### config.mk
export PLATFORM = asap7
export DESIGN_NAME = segdis_scan
export DESIGN_NICKNAME = d
export VERILOG_FILES = /design/src/rtl/segdis_pkg.sv /design/src/rtl/bcd_to_seg7.sv /design/src/rtl/segdis_scan.sv
export SDC_FILE = /design/constraint.sdc
export NUM_CORES = 1
export LEC_CHECK = 0
export ABC_AREA = 1
export BUFFER_PORTS_ARGS = -buffer_cell BUFx2_ASAP7_75t_R
export CORE_UTILIZATION = 60
export CORNER = BC
export DETAILED_ROUTE_END_ITERATION = 10
export PLACE_DENSITY_LB_ADDON = 0.12
export SYNTH_ARGS = -nofsm -noshare
export SYNTH_HDL_FRONTEND = slang
export SYNTH_SLANG_ARGS = --single-unit
### constraint.sdc
# times in ps, capacitances in fF
create_clock -name mclk -period 300 [get_ports mclk]
set_input_delay 90 -clock mclk [delete_from_list [all_inputs] [get_ports mclk]]
set_output_delay 90 -clock mclk [all_outputs]
set_load 2 [all_outputs]
### src/rtl/segdis_pkg.sv
// Shared constants and types for the seven-segment scan driver.
// Segment patterns are {g,f,e,d,c,b,a}, active-low.
package segdis_pkg;

    localparam logic [6:0] SEG_DIGIT [0:9] = '{
        7'h40, 7'h79, 7'h24, 7'h30, 7'h19,
        7'h12, 7'h02, 7'h78, 7'h00, 7'h10
    };
    localparam logic [6:0] SEG_DASH = 7'h3F;
    localparam logic [6:0] SEG_OFF  = 7'h7F;

    typedef enum logic {
        BLANK,
        SHOW
    } scan_state_t;

endpackage

### src/rtl/bcd_to_seg7.sv
// Combinational BCD to active-low seven-segment decoder.
// Codes 10-15 show a dash so a corrupted digit is visibly wrong.
module bcd_to_seg7
    import segdis_pkg::*;
(
    input  logic [3:0] bcd,
    output logic [6:0] seg
);

    always_comb begin
        seg = SEG_DASH;
        if (bcd < 4'd10)
            seg = SEG_DIGIT[bcd];
    end

endmodule

### src/rtl/segdis_scan.sv
// Multiplexed common-anode display scanner with frame-aligned updates,
// inter-digit blanking gap and leading-zero suppression.
module segdis_scan
    import segdis_pkg::*;
#(
    parameter int NUM_DIGITS   = 4,
    parameter int REFRESH_DIV  = 50000,
    parameter int BLANK_CYCLES = 500
) (
    input  logic                    mclk,
    input  logic                    rst,
    input  logic [4*NUM_DIGITS-1:0] bcd_in,
    input  logic [NUM_DIGITS-1:0]   dp_in,
    input  logic                    load,
    input  logic                    lz_blank,
    output logic [6:0]              seg,
    output logic                    dp,
    output logic [NUM_DIGITS-1:0]   an,
    output logic                    frame_done
);

    localparam int CNT_W = (REFRESH_DIV > 1) ? $clog2(REFRESH_DIV) : 1;
    localparam int IDX_W = (NUM_DIGITS > 1) ? $clog2(NUM_DIGITS) : 1;

    logic [CNT_W-1:0]          cnt, cnt_nxt;
    logic [IDX_W-1:0]          idx, idx_nxt;
    scan_state_t               state, state_nxt;
    logic [4*NUM_DIGITS-1:0]   shadow_bcd, disp_bcd;
    logic [NUM_DIGITS-1:0]     shadow_dp, disp_dp;

    logic                      cnt_wrap, idx_last, frame_edge;
    logic [NUM_DIGITS-1:0]     lz_mask;
    logic [3:0]                cur_digit;
    logic                      cur_dp, cur_blank;
    logic [6:0]                seg_dec;

    logic [6:0]                seg_nxt;
    logic                      dp_nxt, fd_nxt;
    logic [NUM_DIGITS-1:0]     an_nxt;

    assign cnt_wrap   = (cnt == CNT_W'(REFRESH_DIV - 1));
    assign idx_last   = (idx == IDX_W'(NUM_DIGITS - 1));
    assign frame_edge = cnt_wrap && idx_last;

    // A digit is suppressed when it and everything above it is exactly zero;
    // dashes (10-15) count as nonzero.
    always_comb begin
        logic run;
        run     = 1'b1;
        lz_mask = '0;
        for (int i = NUM_DIGITS - 1; i >= 0; i--) begin
            run        = run & (disp_bcd[4*i +: 4] == 4'd0);
            lz_mask[i] = lz_blank & run & (i != 0);
        end
    end

    always_comb begin
        cur_digit = 4'd0;
        cur_dp    = 1'b0;
        cur_blank = 1'b0;
        an_nxt    = '1;
        for (int i = 0; i < NUM_DIGITS; i++) begin
            if (idx == IDX_W'(i)) begin
                cur_digit = disp_bcd[4*i +: 4];
                cur_dp    = disp_dp[i];
                cur_blank = lz_mask[i];
                an_nxt[i] = 1'b0;
            end
        end
        if (state != SHOW || cur_blank)
            an_nxt = '1;
    end

    bcd_to_seg7 u_dec (
        .bcd (cur_digit),
        .seg (seg_dec)
    );

    always_comb begin
        cnt_nxt   = cnt_wrap ? '0 : cnt + CNT_W'(1);
        idx_nxt   = idx;
        state_nxt = state;
        if (cnt_wrap)
            idx_nxt = idx_last ? '0 : idx + IDX_W'(1);
        case (state)
            BLANK: if (cnt_nxt == CNT_W'(BLANK_CYCLES)) state_nxt = SHOW;
            SHOW:  if (cnt_wrap) state_nxt = BLANK;
            default: state_nxt = BLANK;
        endcase

        seg_nxt = SEG_OFF;
        dp_nxt  = 1'b1;
        fd_nxt  = frame_edge;
        if (state == SHOW && !cur_blank) begin
            seg_nxt = seg_dec;
            dp_nxt  = ~cur_dp;
        end
    end

    always_ff @(posedge mclk or posedge rst) begin
        if (rst) begin
            cnt        <= '0;
            idx        <= '0;
            state      <= BLANK;
            shadow_bcd <= '0;
            shadow_dp  <= '0;
            disp_bcd   <= '0;
            disp_dp    <= '0;
            seg        <= SEG_OFF;
            dp         <= 1'b1;
            an         <= '1;
            frame_done <= 1'b0;
        end else begin
            cnt   <= cnt_nxt;
            idx   <= idx_nxt;
            state <= state_nxt;
            if (load) begin
                shadow_bcd <= bcd_in;
                shadow_dp  <= dp_in;
            end
            // A load on the boundary edge goes straight to the display.
            if (frame_edge) begin
                disp_bcd <= load ? bcd_in : shadow_bcd;
                disp_dp  <= load ? dp_in  : shadow_dp;
            end
            seg        <= seg_nxt;
            dp         <= dp_nxt;
            an         <= an_nxt;
            frame_done <= fd_nxt;
        end
    end

endmodule

==> results.rst <==
.. list-table::
   :header-rows: 1

   * - Metric
     - Value
   * - Utilization after layout
     - 72.4%
   * - Required time of the worst setup path
     - roughly 330 ps
   * - Post-CTS Repair Setup Buffers
     - 0
   * - Crit end category
     - flip-flop
   * - Pre-antenna DRT Iters
     - 3
   * - Clock tree from TritonCTS
     - done
   * - Fillers
     - between 400 and 500
   * - DRT M2 WL
     - roughly 320 um
   * - Last weighted congestion value of the routability-driven placer
     - about 0.55
   * - Ys async rst share
     - between 90% and 100%
   * - Full die area
     - 132 um^2
   * - Layout cell share with drive strength beyond 1
     - between 10% and 20%
   * - Area used by sequential logic in the layout
     - between 20 and 30 um^2
   * - Overall power
     - a little under 600 uW
   * - Worst Setup Start Kind
     - flip-flop
   * - Count of clock tree sinks
     - 72
   * - Hold-fix buffers at CTS
     - 0
   * - Setup total negative slack
     - 0 ps
   * - Sum of routed wire length over all layers
     - 825 um
   * - Die height
     - around 12 um
   * - Slew Limit Headroom
     - ~61%
   * - Fmax achieved
     - 4.13 GHz
   * - Setup slack of the worst register-to-register path
     - just under 60 ps
   * - Total number of nets in the final design
     - slightly above 500
   * - Worst Tran Pin Value
     - 124 ps
   * - CTS root buffer
     - BUFx2_ASAP7_75t_R
   * - Maximum ir drop on the vdd rail
     - roughly 2800 uV
   * - Number of top-level pins
     - 37
   * - Fraction of post-synthesis cell area in the top cell type by area
     - roughly 50%
   * - GRT Resource Usage Total
     - about 8.1%
   * - Top FF cell, synth
     - DFFASRHQNx1_ASAP7_75t_R
   * - Count of buffers inserted at the top-level ports
     - 36
   * - Most common cell in the synthesized netlist
     - DFFASRHQNx1_ASAP7_75t_R
   * - Number of buffers added by the clock tree synthesis step
     - 9
   * - M4 layer wire length in the routed design
     - ~73 um
   * - Top cells by count, synth
     - 72 x DFFASRHQNx1_ASAP7_75t_R, 63 x NAND2x1_ASAP7_75t_R, 57 x NOR2x1_ASAP7_75t_R, 50 x INVx1_ASAP7_75t_R, 33 x OAI21x1_ASAP7_75t_R
   * - Type of the setup path with the least slack
     - reg2reg
   * - Final critical path time including I/O delays and setup
     - 242 ps
   * - Mean instance size in the synthesized netlist
     - between 0.1 and 0.15 um^2
   * - Skew final
     - roughly 4.4 ps
   * - GR Overflow Total
     - 0
   * - Unrepaired setup endpoints after global routing
     - false
   * - Layout overhead on the synthesized area
     - 15.9%
   * - Pleak
     - 0.0326 uW
   * - Main area contributors after synthesis
     - DFFASRHQNx1_ASAP7_75t_R 50%, NAND2x1_ASAP7_75t_R 10%, NOR2x1_ASAP7_75t_R 9.2%
   * - Largest net degree at the start of global routing
     - between 50 and 60
   * - Number of nets still failing antenna checks after routing
     - 0
   * - Routed length on M3
     - 408 um
   * - Worst hold path class
     - reg2reg
   * - Cell taking the most area after synthesis
     - DFFASRHQNx1_ASAP7_75t_R
   * - Routed via count
     - 3298
   * - Post-DP HPWL
     - roughly 650 um
   * - Vias per cell
     - 5.95
   * - Outcome
     - finished, final reports clean
   * - Routed len/inst
     - approximately 1.5 um
   * - H-tree level count
     - 3
   * - Number of gates resized after cts
     - 0
   * - #FFs+latches synth
     - 72
   * - Period Utilization, post-route
     - about four fifths
   * - Placeable core area
     - 86.8 um^2
   * - First-pass GRT wire length
     - 1.40 mm
   * - Initial Utilization
     - between 60% and 70%
   * - Unique masters post-synth
     - 28
   * - Number of global-route vias before repair
     - 3044
   * - Post-synth design cell area
     - roughly 54 um^2
   * - Number of buffers between clock root and the deepest sink
     - 2
   * - Clock Latency Late Sink
     - 47 ps
   * - Sequential area share after synthesis
     - approximately half
   * - Violation count after the first detailed-route iteration
     - between 100 and 150
   * - Floorplan row count
     - 34
   * - Final hold violations
     - 0
   * - Count of synthesis-stage warnings from yosys
     - 1
   * - Slew Limit Fails
     - 0
   * - Number of instances in the synthesized netlist
     - ~370
   * - Post-route DRC
     - 0
   * - Crit path arrival time
     - around 280 ps
   * - Final setup violation count
     - 0
   * - Final Non-Filler Cells
     - approximately 550
   * - Count of max-cap constraint violations
     - 0
   * - Clock-pin slew on the worst setup and hold paths
     - about 27 ps
   * - Critical path peak fanout
     - 9
   * - Area occupied by multi-input gates
     - 23.3 um^2
   * - Number of antenna diodes
     - 0
   * - Power per Cell Area
     - between 9000 and 10000 nW/um^2
   * - Die W
     - 11.5 um
   * - Number of placed instances with taps included
     - around 540
==> state kept, by name, summed over array words and instances, names as in the netlist <==
register    cells
cnt            16
disp_bcd       16
shadow_bcd     16
seg             7
an              4
disp_dp         4
shadow_dp       4
idx             2
dp              1
frame_done      1
state           1
==> stage by stage <==
stage	setup WS (ps)	cell area, um^2	hold slack [ps]
6_report	57.9	62.8	37.1
2_1_floorplan	7.77	57.3	35.0
5_1_grt	51.2	62.8	38.8
3_3_place_gp	68.1	61.1	36.6
4_1_cts	59.5	62.8	37.3
3_5_place_dp	64.0	61.1	37.9
==> path summary, 6_finish.rpt <==
path,start,endpoint,depth (start not counted)
max in group asynchronous,rst,disp_bcd[8],3
worst min-delay path,cnt[0],cnt[0],0
worst min register to register,cnt[0],cnt[0],0
worst max-delay path,idx[1],seg[1],7
min in group asynchronous,rst,cnt[8],2
worst max register to register,idx[1],seg[1],7
==> final cells by class <==
type / count / share of cell area [%]
Sequential cell: 72 / 43.5
Multi-Input combinational cell: 235 / 37.2
Tie cell: 72 / 5.02
Timing Repair Buffer: 38 / 4.64
Inverter: 53 / 3.79
Tap cell: 68 / 3.16
Clock buffer: 13 / 2.35
Clock inverter: 3 / 0.395
==> layer usage <==
| metal | track usage, % | vias up | part of all wire (%) |
|---|---|---|---|
| M1 | - | 1305 | - |
| M2 | 19.3 | 1788 | 39 |
| M3 | 15.2 | 184 | 49 |
| M4 | 2.96 | 21 | 8.8 |
| M5 | 2.50 | 0 | 2.7 |
| M6 | 0 | 0 | 0 |
| M7 | 0 | - | 0 |
==> worst max-delay path: stages, from the launching register on <==
cell and delay, ps:
DFFASRHQNx1_ASAP7_75t_R 70, INVx1_ASAP7_75t_R 33, NOR2x1_ASAP7_75t_R 26, AO22x1_ASAP7_75t_R 30, OAI22x1_ASAP7_75t_R 24, OA21x2_ASAP7_75t_R 29
NAND2x1_ASAP7_75t_R 8, NAND2x1_ASAP7_75t_R 8
==> logic make-up (layout without fill, tap and decap cells) <==
logic type | after synthesis | count (layout) | synth area share [%]
flops | 72 | 72 | 50.4
compound gates | 72 | 72 | 14.3
simple gates | 153 | 153 | 25.8
other cells | 1 | 72 | 0.0807
xor+xnor | 10 | 10 | 2.96
buf+inv | 66 | 107 | 6.46
==> cell usage in the layout, fill, tap and decap left out, types with 4 or more instances in the layout <==
cell / n
OR4x1_ASAP7_75t_R: 4
OA21x2_ASAP7_75t_R: 5
INVx2_ASAP7_75t_R: 4
AO21x1_ASAP7_75t_R: 21
NAND3x1_ASAP7_75t_R: 4
AND3x1_ASAP7_75t_R: 9
OAI21x1_ASAP7_75t_R: 33
INVx1_ASAP7_75t_R: 49
XOR2x2_ASAP7_75t_R: 8
NAND2x1_ASAP7_75t_R: 63
BUFx2_ASAP7_75t_R: 45
DFFASRHQNx1_ASAP7_75t_R: 72
AND2x2_ASAP7_75t_R: 8
TIEHIx1_ASAP7_75t_R: 72
AOI21x1_ASAP7_75t_R: 10
NOR2x1_ASAP7_75t_R: 57
==> power breakdown <==
part           switching, uW  internal, uW  total (uW)
clock                    128           121         249
combinational           30.3          15.1        45.4
sequential              4.36           284         288
Note: power is estimated with default switching activity, not from simulation.
